--- config.mk ---
export PLATFORM = asap7
export DESIGN_NAME = shift_pipe
export DESIGN_NICKNAME = d
export VERILOG_FILES = /design/src/rtl/shift_pipe.sv
export SDC_FILE = /design/constraint.sdc
export NUM_CORES = 1
export LEC_CHECK = 0
export BUFFER_PORTS_ARGS = -buffer_cell BUFx2_ASAP7_75t_R
export CAP_MARGIN = 20
export CORE_MARGIN = 2
export CORE_UTILIZATION = 60
export CORNER = TC
export CTS_BUF_LIST = BUFx4_ASAP7_75t_R BUFx8_ASAP7_75t_R BUFx16f_ASAP7_75t_R
export DETAILED_ROUTE_END_ITERATION = 12
export GPL_ROUTABILITY_DRIVEN = 0
export GPL_TIMING_DRIVEN = 1
export PLACE_DENSITY_LB_ADDON = 0.05
export SKIP_CTS_REPAIR_TIMING = 1
export SLEW_MARGIN = 20
export SYNTH_ARGS = -nofsm -noshare
export SYNTH_HDL_FRONTEND = slang
export SYNTH_SLANG_ARGS = --single-unit
export TNS_END_PERCENT = 20
--- constraint.sdc ---
# times in ps, capacitances in fF
create_clock -name clk -period 660 [get_ports clk]
set_input_delay 33 -clock clk [delete_from_list [all_inputs] [get_ports clk]]
set_output_delay 33 -clock clk [all_outputs]
set_load 2 [all_outputs]
--- src/rtl/shift_pipe.sv ---
// Pipelined barrel shifter (SLL/SRL/SRA/ROL) with valid/ready on both sides.
// Shift levels are spread evenly over PIPE_STAGES registered stages.
module shift_pipe #(
  parameter int WIDTH       = 32,
  parameter int SHW         = $clog2(WIDTH),
  parameter int PIPE_STAGES = 2
) (
  input  logic             clk,
  input  logic             rst_n,
  input  logic             in_valid,
  output logic             in_ready,
  input  logic [WIDTH-1:0] in_data,
  input  logic [SHW-1:0]   in_amt,
  input  logic [1:0]       in_mode,
  output logic             out_valid,
  input  logic             out_ready,
  output logic [WIDTH-1:0] out_data,
  output logic             out_zero
);

  localparam logic [1:0] MODE_SLL = 2'b00;
  localparam logic [1:0] MODE_SRL = 2'b01;
  localparam logic [1:0] MODE_SRA = 2'b11;

  logic [PIPE_STAGES-1:0] vld_p;
  logic [WIDTH-1:0]       dat_p  [PIPE_STAGES];
  logic [SHW-1:0]         amt_p  [PIPE_STAGES];
  logic [1:0]             mode_p [PIPE_STAGES];
  logic                   zero_p;

  logic [PIPE_STAGES-1:0] src_vld;
  logic [WIDTH-1:0]       src_dat  [PIPE_STAGES];
  logic [SHW-1:0]         src_amt  [PIPE_STAGES];
  logic [1:0]             src_mode [PIPE_STAGES];
  logic [WIDTH-1:0]       nxt_dat  [PIPE_STAGES];
  logic [PIPE_STAGES:0]   load;

  // One shift level: moves by 2^lvl. SRA keeps replicating the original sign
  // because every earlier level already preserved the MSB.
  function automatic logic [WIDTH-1:0] shift_level(input logic [WIDTH-1:0] d,
                                                   input logic [1:0]       mode,
                                                   input int               lvl);
    logic signed [WIDTH-1:0] ds;
    int                      sh;
    sh = 1 << lvl;
    ds = d;
    case (mode)
      MODE_SLL: return d << sh;
      MODE_SRL: return d >> sh;
      MODE_SRA: return ds >>> sh;
      default:  return (d << sh) | (d >> (WIDTH - sh));
    endcase
  endfunction

  function automatic int stage_of(input int lvl);
    return (lvl * PIPE_STAGES) / SHW;
  endfunction

  always_comb begin
    src_vld[0]  = in_valid;
    src_dat[0]  = in_data;
    src_amt[0]  = in_amt;
    src_mode[0] = in_mode;
    for (int k = 1; k < PIPE_STAGES; k++) begin
      src_vld[k]  = vld_p[k-1];
      src_dat[k]  = dat_p[k-1];
      src_amt[k]  = amt_p[k-1];
      src_mode[k] = mode_p[k-1];
    end
  end

  always_comb begin : level_eval
    logic [WIDTH-1:0] d;
    for (int k = 0; k < PIPE_STAGES; k++) begin
      d = src_dat[k];
      for (int i = 0; i < SHW; i++) begin
        if (stage_of(i) == k && src_amt[k][i])
          d = shift_level(d, src_mode[k], i);
      end
      nxt_dat[k] = d;
    end
  end

  // Ready ripples back from the output: a stage may load if it is empty or
  // its successor is loading this cycle, so a full pipe still streams.
  always_comb begin : load_chain
    logic ld;
    load = '0;
    ld   = out_ready;
    load[PIPE_STAGES] = ld;
    for (int k = PIPE_STAGES - 1; k >= 0; k--) begin
      ld      = !vld_p[k] | ld;
      load[k] = ld;
    end
  end

  assign in_ready = load[0];

  // Stage registers p0..p(PIPE_STAGES-1); data only moves on a valid load
  always_ff @(posedge clk or negedge rst_n) begin
    if (!rst_n) begin
      vld_p  <= '0;
      zero_p <= 1'b0;
      for (int k = 0; k < PIPE_STAGES; k++) begin
        dat_p[k]  <= '0;
        amt_p[k]  <= '0;
        mode_p[k] <= '0;
      end
    end else begin
      for (int k = 0; k < PIPE_STAGES; k++) begin
        if (load[k])
          vld_p[k] <= src_vld[k];
        if (load[k] && src_vld[k]) begin
          dat_p[k]  <= nxt_dat[k];
          amt_p[k]  <= src_amt[k];
          mode_p[k] <= src_mode[k];
        end
      end
      if (load[PIPE_STAGES-1] && src_vld[PIPE_STAGES-1])
        zero_p <= ~|nxt_dat[PIPE_STAGES-1];
    end
  end

  assign out_valid = vld_p[PIPE_STAGES-1];
  assign out_data  = dat_p[PIPE_STAGES-1];
  assign out_zero  = zero_p;

endmodule
# Yosys cells after proc, flatten, opt, wreduce, memory -nomap -nowiden
# Index checks and enable logic that the tools add are counted.
# Widths: inputs -> output; s select.
# word_totals
out_inout_bits	35
in_bits	43
elab_cells	36
reg_bits	74
# classes
reduce_logical	8
n_bitwise	7
n_eq_ne	4
n_mux	10
# op_table
op	n
$pmux 32 s3	5
$mux 32	5
$or 32x1->32	1
$or 32x16->32	1
$or 32x2->32	1
$or 32x4->32	1
$or 32x8->32	1
$reduce_or 32->1	1
$eq 2x1->1 const B	2
$eq 2x2->1 const B	2
$logic_not 2->1	2
$logic_not 1->1	3
$logic_and 1x1->1	2
$or 1x1->1	2

# Depth between registers and ports, before layout
# Gate-level depths: netlist (run 1).
# logic_depth
word_depth	9
mapped_depth	10
mapped_depth_nobuf	7

# Least setup slack after synthesis (run 1)
# Ideal clock, no wire load.
# synth_timing
path_kind	reg2reg
from	register mode_p[2] (netlist name)
to	register zero_p (netlist: out_zero)
setup_ps	22.1
arrival_time_ps	307.1
period_less_slack_ps	329.2
setup_slack_ps	330.8
required_ps	637.9
path_buffers	1
path_stages_with_launch	9
cell_sequence	DFFASRHQNx1 -> INVx1 -> BUFx2 -> AO211x2 -> AND3x1 -> OA211x2 -> OA21x2 -> AND5x1 -> AO32x1
# synth_via
elab_chain_cells	8
word_cells_on_any_way	10
cone_classes	2 x eq/ne; 4 x mux; 1 x bitwise; 3 x reduce/logical
# synth_lines
item	line	text
from (decl)	28	logic [1:0] mode_p [PIPE_STAGES];
from (signal, indexed assignment)	116	mode_p[k] <= src_mode[k];
$eq 2x2->1 (tied with other cells)	47	case (mode)
$pmux 32 s3	47	
$mux 32	77	if (stage_of(i) == k && src_amt[k][i])
$or 32x16->32	51	default: return (d << sh) | (d >> (WIDTH - sh));
$pmux 32 s3	47	
$mux 32 *	77	
$reduce_or 32->1 *	120	zero_p <= ~|nxt_dat[PIPE_STAGES-1];
$logic_not 1->1 *	120	
to (signal assigned)	120	
to (decl)	29	logic zero_p;
# Mark *: on every way between the ends. The rest lies on a longest branch, timed or not.
# A chain may end at the register's enable or synchronous reset.

# Worst setup path in the final report (run 1)
# layout_timing
from	input port in_amt[0]
to	register dat_p[35] (netlist name)
# layout_via
elab_chain_cells	7
# layout_lines
item	line	text
from (decl)	13	input logic [SHW-1:0] in_amt,
$mux 32 *	77	
$or 32x2->32	51	
$pmux 32 s3	47	
$mux 32 *	77	
$or 32x4->32	51	
$pmux 32 s3	47	
$mux 32 *	77	
to (signal, indexed assignment)	114	dat_p[k] <= nxt_dat[k];
to (decl)	26	logic [WIDTH-1:0] dat_p [PIPE_STAGES];
# Marked as above.

==> impl_results.md, run 1 <==
- Post-route DRC: 0
- Setup violators final: 0
- CP Launch Type: primary input
- Routed WL per cell: between 2 and 2.5 microns
- Slew Viols, Final: 0
- Nets@finish: 1030
- I/O pin count: 78
- Peak supply drop: ~1400 uV
- Yosys top cell by area: DFFASRHQNx1
- Outcome: finished clean
- Sequential element share of the synthesized area: 0.246
- Unique masters post-synth: 33
- Yosys top cell area share: 0.246
- Setup WS pre-CTS: between 150 and 200 ps
- CP Buf/Inv Count: 2
- Vias in the first global route: about 8000
- RSZ-0062 raised after global routing: false
- Row cnt: approximately 50
- CORE AREA: 177 sq um
- DR WL M4: 278 microns
- Max_cap viols: 0
- M2 WL: slightly above 900 microns
- I/O Buffers: slightly below 80
- Fin. Hold Viols: 0
- Ys flop type: DFFASRHQNx1
- Max incr delay on CP: between 100 and 150 ps
- GRT Util Overall: 0.104
- Slew Limit Headroom: 0.262
- Crit path capture type: register
- Initial core utilization: 0.616
- Worst-Skew Late Latency: about 66 ps
- Worst Path Arrival: just under 500 ps
- HP Class: primary input to register
- Routed wl M3: between 1000 and 1500 microns
- Vias per cell: 8.23
- Final worst slack: approximately 220 ps
- TritonCTS Buffers: 9
- Tightest Pin Transition: 236 ps
- ANT nets after route: 0
- Drt pass-1 iters: 4
- Mapped Avg Cell Area: roughly 0.12 sq um
- Most numerous cell in the Yosys netlist: BUFx2
- Clock sink total: 71
- Synthesized flop and latch total: 71
- DP Wirelength: between 1500 and 2000 microns
- Max Freq: 2290 MHz
- Max Root-Sink Buffers: 2
- ANT cells: 0
- Critical path fanouts, max: 48
- 1st-iter DRT viols: between 300 and 400
- Die W: roughly 17 microns
- Fin Setup TNS: 0 ps
- CTS tree: built
- Vias: 8969
- Power Dens Cells: between 4000 and 5000 nW/um^2
- Fin crit share: 0.662
- Max stage delay cell, worst path: INVx1
- Worst EP required: approximately 720 ps
- Critical path class: primary input to register
- Clock Pin Slew Worst Setup and Hold Paths: between 20 and 25 ps
- Post-Synthesis Cells: 925
- Top cells by count, synth: 105 x BUFx2, 97 x AO21x1, 83 x INVx1
- CP top delay family: buffers and inverters
- Layout Skew: between 4 and 5 ps
- Area grow syn2layout: 5.89%
- CP cell instances: BUFx2 > INVx1 > AO21x1 > AO32x1 > AO32x1 > AO221x1 > OA211x2 > AO21x1
- First-pass GRT wire length: around 4200 microns
- Full die area: just over 300 sq um
- H-tree levels: 3
- Lkg Pwr: around 76 nW
- Grt ovf: 0
- Die span in y: approximately 17 microns
- Fill cell count: between 1000 and 1500
- Ranking of synthesized cells by area: DFFASRHQNx1 25%, OA211x2 8.4%, AO21x1 7.8%, OA21x2 7.3%, BUFx2 7.0%
- Total Wirelength: about 2700 microns
- Root Buffer: BUFx4
- Post-Synthesis Cell Area: around 110 sq um
- Asr flop ratio synth: 1.00
- Largest net degree at the start of global routing: 75
- Layout cell share with drive strength beyond 1: 0.353
- YS warnings: 1
- Final min period: 437 ps
## final timing paths
kind | start | endpoint | slack, ps | cells after the start
setup / recovery | in_amt[0] | dat_p[35] | 223 | 8
min in group asynchronous | rst_n | out_data[31] | 13 | 2
hold / removal | in_amt[2] | dat_p[63] | 8 | 3
max in group asynchronous | rst_n | dat_p[51] | 588 | 2
hold reg to reg | out_data[28] | out_data[28] | 56 | 1
setup reg to reg | mode_p[3] | out_zero | 234 | 7
## layout make-up
type / instances / area [sq um] / share of cell area
clock buffer: 11 / 1.20 / 0.0103
tie: 71 / 3.11 / 0.0269
multi-input combinational: 655 / 70.0 / 0.606
timing repair buffer: 96 / 7.38 / 0.0638
tap: 98 / 2.86 / 0.0247
sequential: 71 / 26.9 / 0.233
clock inverter: 5 / 0.510 / 0.00441
inverter: 83 / 3.65 / 0.0315
## power breakdown
group          switching (mW)  total [mW]  internal, mW
clock network          0.0518      0.0887        0.0369
logic                   0.154       0.288         0.133
registers              0.0284       0.182         0.153
total                   0.235       0.558         0.323
## routing by layer
metal  GRT usage  part of all wire  up-vias
M1             -                 -     3317
M2         0.235              0.35     4883
M3         0.219              0.52      689
M4        0.0244              0.10       80
M5        0.0250             0.029        0
M6             0                 0        0
M7             0                 0        -
## kinds of logic after synthesis
family                 share of synthesized area
AOI/OAI and AO/OA                          0.430
buffers and inverters                      0.112
DFF                                        0.246
other                                   0.000401
and+or+nand+nor                            0.211
## tightest hold or removal path, stage by stage
cell and delay [ps]:
BUFx2 27, OAI21x1 18, OAI22x1 10
## layout by cell type, fill, tap and decap left out, types with 3 or more instances in the layout
cell,count
OR2x2,24
OA21x2,78
AO32x1,12
AND2x2,46
NAND2x1,61
AO211x2,6
AOI211x1,31
INVx1,82
AO21x1,97
NOR3x1,8
AND3x1,13
OAI22x1,4
AO22x1,7
AO221x1,12
TIEHIx1,71
DFFASRHQNx1,71
BUFx3,11
OAI21x1,28
BUFx4,10
AND4x1,4
AOI221x1,6
AOI21x1,27
BUFx6f,3
OA211x2,79
BUFx2,82
AOI22x1,12
AND5x1,4
OR3x1,33
NOR2x1,56
## registers in the layout (all words and copies together), names as in the netlist
name	cells
out_data	32
vld_p	2
dat_p	32
mode_p	2
amt_p	2
out_zero	1
## metrics by stage
stage	hold slack (ps)	total power, mW	cells	cell area [sq um]	utilization
after global placement	50.0	0.467	1066	113	0.639
final	8.10	0.558	1090	116	0.653
after CTS	-23.7	0.556	1082	115	0.649
after detailed placement	51.5	0.470	1066	113	0.639
after global routing	4.53	0.578	1090	116	0.653
after floorplan	11.8	0.433	995	112	-
(Power assumes the default switching activity.)
==> inputs of run 2 (changes only) <==
clock period = 450 ps   (was 660 ps; I/O delays follow)
==> run 2 against run 1 <==
  * The flow now finishes with violations (negative hold slack)
  * Combinational power grew 48%
  * Highest routed layer unchanged
  * Largest power group unchanged
  * Cell count grew 1.3%
  * Sequential cell count is the same
  * Critical endpoint is now out_zero
  * Count of clock-buffer cells in the layout shrank 1
  * First-iteration DRC count grew 6.5%
  * Global-route usage is essentially flat
  * Worst setup slack lost 150 ps
  * Wire length grew 1.5%
  * Final area grew 1.0%
  * Die area is the same
==> impl_results.md, run 2 (synthesis results as in run 1) <==
- CP Capture Point: out_zero
- Grt ovf: 0 (unchanged)
- Vias: 9064 (+1.1%)
- Layout cell share with drive strength beyond 1: 0.362 (+0.00901)
- Fin crit share: 0.844
- Setup violators final: 0 (unchanged)
- Commonest non-fill, non-tap cells in the layout: 97 x AO21x1, 87 x BUFx2, 82 x INVx1
- ANT nets after route: 0 (unchanged)
- Failing checks: negative hold slack
- Max stage delay cell, worst path: DFFASRHQNx1
- Tightest Pin Transition: 215 ps (-21.1 ps)
- CP Buf/Inv Count: 1 (-1)
- GRT Util Overall: 0.104 (about the same)
- Placed cell count: 1077 (+1.0%)
- Worst Setup SP: mode_p[2]
- WP depth: 8 (unchanged)
- First-pass GRT wire length: 4160 microns (-0.65%)
- Die W: 17.5 microns (unchanged)
- R2r worst-path depth: 8 (+1)
- Crit path capture type: register
- Routed wl M3: 1410 microns (+2.4%)
- Worst EP required: 510 ps (-209 ps)
- H-tree levels: 3 (unchanged)
- Drt pass-1 iters: 4 (unchanged)
- Fin. Hold Viols: 3 (+3)
- WHS: -1.32 ps (-9.42 ps)
- Peak supply drop: 2450 uV (+72%)
- 1st-iter DRT viols: 375 (+6.5%)
- Fin Setup TNS: 0 ps (unchanged)
- I/O pin count: 78 (unchanged)
- Area grow syn2layout: 6.98%
- Largest net degree at the start of global routing: 84 (+12%)
- Critical path fanouts, max: 14 (-71%)
- Slew Viols, Final: 0 (unchanged)
- Final Non-Filler Cells: 1104 (+1.3%)
- I/O Buffers: 77 (unchanged)
- RSZ-0062 raised after global routing: false
- Max Freq: ~2600 MHz
- Lkg Pwr: 77.4 nW (+1.9%)
- Nets@finish: 1044 (+1.4%)
- TritonCTS Buffers: 9 (unchanged)
- HP Class: primary input to asynchronous set/reset pin
- Vias per cell: 8.21 (-0.22%)
- Max Root-Sink Buffers: 2 (unchanged)
- Die span in y: 17.5 microns (unchanged)
- ANT cells: 0 (unchanged)
- Post-route DRC: 0 (unchanged)
- CORE AREA: 177 sq um (unchanged)
- Worst Path Arrival: 439 ps (-56 ps)
- Final min period: ~380 ps
- Max_cap viols: 0 (unchanged)
- Most common cell after layout, fill and taps aside: AO21x1
- CP top delay family: compound AO/OA/AOI/OAI gates
- Outcome: finished with violations
- Critical path class: register to register
- Root Buffer: BUFx4
- FF-to-FF Start: mode_p[2]
- Clock sink total: 71 (unchanged)
- Worst-Skew Late Latency: 66 ps (about the same)
- Slew Limit Headroom: 0.327 (+0.0659)
- Clock Pin Slew Worst Setup and Hold Paths: 26 ps (about the same)
- DP Wirelength: 2070 microns (+4.0%)
- Vias in the first global route: 7899 (+0.71%)
- Max incr delay on CP: 92 ps (-53 ps)
- Routed WL per cell: 2.44 microns (+0.18%)
- Most Frequent Cell on Critical Path: AO32x1
- Reg2reg setup slack: 70 ps (-164 ps)
- CP cell instances: BUFx3 > OR3x2 > AND2x2 > AO32x1 > OA211x2 > OA21x2 > AND5x1 > AO32x1
- Layout Skew: 5.46 ps (+0.910 ps)
- CP Launch Type: register
- CTS tree: built
- R2R Path End: out_zero
- Total Wirelength: 2700 microns (+1.5%)
- M2 WL: 927 microns (unchanged)
- Row cnt: 49 (unchanged)
- DR WL M4: 262 microns (-5.8%)
- Full die area: 306 sq um (unchanged)
- Initial core utilization: 0.616 (unchanged)
- Power Dens Cells: 7010 nW/um^2 (+45%)
==> run 2: cell types whose count changed in the layout (fill, tap and decap cells not counted) <==
cell,change
BUFx4,-1
BUFx2,+5
INVx4,+1
INVx5,+1
BUFx3,+7
BUFx6f,+2
INVx3,+1
INVx6,-2
==> run 2: power by group <==
part           switching (mW)  internal (mW)  total (mW)
registers              0.0439          0.225       0.268
clock network          0.0747         0.0504       0.125
logic                   0.228          0.197       0.426
==> run 2: per-layer routing <==
metal  global-route usage  up-vias  share of wire
M1                      -     3345              -
M2                  0.229     4941           0.34
M3                  0.225      699           0.52
M4                 0.0202       79          0.097
M5                 0.0283        0          0.036
M6                      0        0              0
M7                      0        -              0
==> run 2: worst min-delay path by stage <==
stage / startpoint / to / slack, ps / cells after the start
floorplan: rst_n / amt_p[8] / 1 / 0
global placement: out_ready / vld_p[1] / 39 / 2
detailed placement: out_ready / vld_p[1] / 41 / 2
CTS: out_ready / vld_p[1] / -35 / 2
global route: in_amt[4] / amt_p[9] / 3 / 4
finish: rst_n / out_data[0] / -1 / 2
==> run 2: through the flow <==
step           power [mW]  utilization  cell area, sq um  setup WS [ps]
2_1_floorplan       0.636            -               112            121
3_3_place_gp        0.690        0.646               114           83.6
3_5_place_dp        0.694        0.646               114           77.7
4_1_cts             0.815        0.655               116           75.1
5_1_grt             0.846        0.659               117           66.0
6_report            0.819        0.659               117           70.4
==> run 2: layout make-up <==
cell class | count | area [sq um]
Tap cell | 98 | 2.86
Inverter | 83 | 3.65
Clock inverter | 6 | 0.539
Timing Repair Buffer | 110 | 8.65
Clock buffer | 10 | 1.09
Tie cell | 71 | 3.11
Multi-Input combinational cell | 655 | 70.0
Sequential cell | 71 | 26.9
Fill cell | 1063 | 60.3
==> inputs of run 3 (changes only) <==
clock period = 350 ps   (was 450 ps; I/O delays follow)
==> run 3 against run 2 <==
  * The run now ends clean
  * Maximum frequency grew 12%
  * Power increased by 33%
  * Sequential power is 26% higher
  * Clock power up 28%
  * Critical path depth did not move
  * Clock skew about the same
  * Sequential cell count stayed put
  * Utilization increased by 3.0 points
  * Combinational power up 39%
  * Worst hold slack improved by 4.6 ps
  * Critical path type unchanged
  * Critical endpoint unchanged
  * Highest routed layer unchanged
==> impl_results.md, run 3 (synthesis results as in run 1) <==
- Outcome: finished clean
- GRT Util Overall: 0.107 (+0.00279)
- Area grow syn2layout: 11.8%
- CORE AREA: 177 sq um (unchanged)
- DR WL M4: 293 microns (+12%)
- Clock Power Share: 0.146 (-0.007)
- Comb power frac: 0.544 (+0.024)
- Max Root-Sink Buffers: 2 (unchanged)
- Grt ovf: 0 (unchanged)
- Fin Setup TNS: 0 ps (unchanged)
- Fin crit share: 0.972 (+0.129)
- Full die area: 306 sq um (unchanged)
- Largest net degree at the start of global routing: 66 (-21%)
- Vias: 9317 (+2.8%)
- Lkg Pwr: 83.9 nW (+8.3%)
- Row cnt: 49 (unchanged)
- FF-to-FF Start: mode_p[2]
- Fin. Hold Viols: 0 (-3)
- Final Non-Filler Cells: 1152 (+4.3%)
- Routed wl M3: 1440 microns (+2.5%)
- Critical path class: register to register
- Share of power burned in registers: 0.310 (-0.018)
- Int Pwr: 630 uW (+34%)
- DP Wirelength: 2150 microns (+4.1%)
- Max_cap viols: 0 (unchanged)
- Max stage delay cell, worst path: DFFASRHQNx1
- Vias in the first global route: 8220 (+4.1%)
- Worst EP required: 411 ps (-99 ps)
- ANT cells: 0 (unchanged)
- First-pass GRT wire length: 4280 microns (+3.0%)
- Routed WL per cell: 2.40 microns (-1.6%)
- Hold depth: 4
- Nets@finish: 1092 (+4.6%)
- HP Class: primary input to register
- Final min period: 340 ps (-39.3 ps)
- ANT nets after route: 0 (unchanged)
- Worst Setup SP: mode_p[2]
- Clock Pin Slew Worst Setup and Hold Paths: 28 ps (about the same)
- M2 WL: 936 microns (+0.97%)
- Total Wirelength: 2770 microns (+2.7%)
- Crit path capture type: register
- CP Launch Type: register
- Die W: 17.5 microns (unchanged)
- Tightest Pin Transition: 156 ps (-59.2 ps)
- Clock sink total: 71 (unchanged)
- Layout Skew: 5.43 ps (-0.0390 ps)
- R2r worst-path depth: 8 (unchanged)
- Root Buffer: BUFx4
- Layout cell share with drive strength beyond 1: 0.391 (+0.0291)
- Peak supply drop: 2730 uV (+12%)
- WP depth: 8 (unchanged)
- Vias per cell: 8.09 (-1.5%)
- TritonCTS Buffers: 9 (unchanged)
- Die span in y: 17.5 microns (unchanged)
- Slew Limit Headroom: 0.512 (+0.185)
- Post-route DRC: 0 (unchanged)
- Worst-Skew Late Latency: 67 ps (about the same)
- Setup violators final: 0 (unchanged)
- CTS tree: built
- 1st-iter DRT viols: 336 (-10%)
- Placed cell count: 1117 (+3.7%)
- Most Frequent Cell on Critical Path: AO32x1
- Critical path fanouts, max: 9 (-5)
- Slew Viols, Final: 0 (unchanged)
- CP Buf/Inv Count: 1 (unchanged)
- Max incr delay on CP: 68 ps (-23 ps)
- Sw Pwr: 462 uW (+33%)
- Min-delay src: in_mode[0]
- RSZ-0062 raised after global routing: false
- Commonest non-fill, non-tap cells in the layout: 97 x AO21x1, 92 x BUFx2, 82 x INVx1
- Power Dens Cells: 8950 nW/um^2 (+28%)
- CP cell instances: BUFx6f > OR3x2 > AND2x2 > AO32x1 > OA211x2 > OA21x2 > AND5x1 > AO32x1
- Initial core utilization: 0.616 (unchanged)
- Most common cell after layout, fill and taps aside: AO21x1
- H-tree levels: 3 (unchanged)
- I/O pin count: 78 (unchanged)
- Drt pass-1 iters: 4 (unchanged)
- Net Sw Frac: 0.423 (-0.000669)
- I/O Buffers: 77 (unchanged)
- Max Freq: 2940 MHz (+12%)
- CP top delay family: compound AO/OA/AOI/OAI gates
- Worst Path Arrival: 401 ps (-38 ps)
-- run 3: metal layers --
metal / GRT usage / part of all wire
M2: 0.237 / 0.34
M3: 0.228 / 0.52
M4: 0.0229 / 0.11
M5: 0.0292 / 0.034
M6: 0 / 0
M7: 0 / 0
-- run 3: stage by stage --
stage	total power, mW	cell area [sq um]	hold WS, ps	worst slack (ps)	util
floorplan	0.817	112	-3.66	20.8	-
global placement	0.923	119	34.3	16.8	0.669
detailed placement	0.929	119	35.5	13.5	0.669
CTS	1.08	121	-40.7	7.61	0.681
global route	1.13	122	1.72	3.00	0.689
finish	1.09	122	3.26	9.70	0.689
-- run 3: power by group through the flow --
stage	registers (mW)	clock network [mW]	logic (mW)
after floorplan	0.332	0	0.485
after global placement	0.343	0	0.579
after detailed placement	0.344	0	0.585
after CTS	0.338	0.160	0.586
after global routing	0.341	0.167	0.619
final	0.339	0.160	0.594
-- run 3: tightest hold or removal path: stages --
cell and delay (ps):
BUFx3 17, INVx2 18, OAI21x1 11, OA21x2 22
-- run 3: final timing paths --
kind | end | slack (ps)
setup reg to reg | out_zero | 10
hold / removal | dat_p[34] | 3
max in group asynchronous | dat_p[53] | 271
hold reg to reg | out_data[26] | 56
setup / recovery | out_zero | 10
min in group asynchronous | dat_p[34] | 10
-- run 3: layout make-up --
cell class | count | area [sq um]
multi-input combinational | 655 | 70.0
timing repair buffer | 158 | 13.5
fill | 1032 | 55.1
inverter | 83 | 3.65
sequential | 71 | 26.9
clock buffer | 9 | 0.919
tie | 71 | 3.11
clock inverter | 7 | 1.08
tap | 98 | 2.86
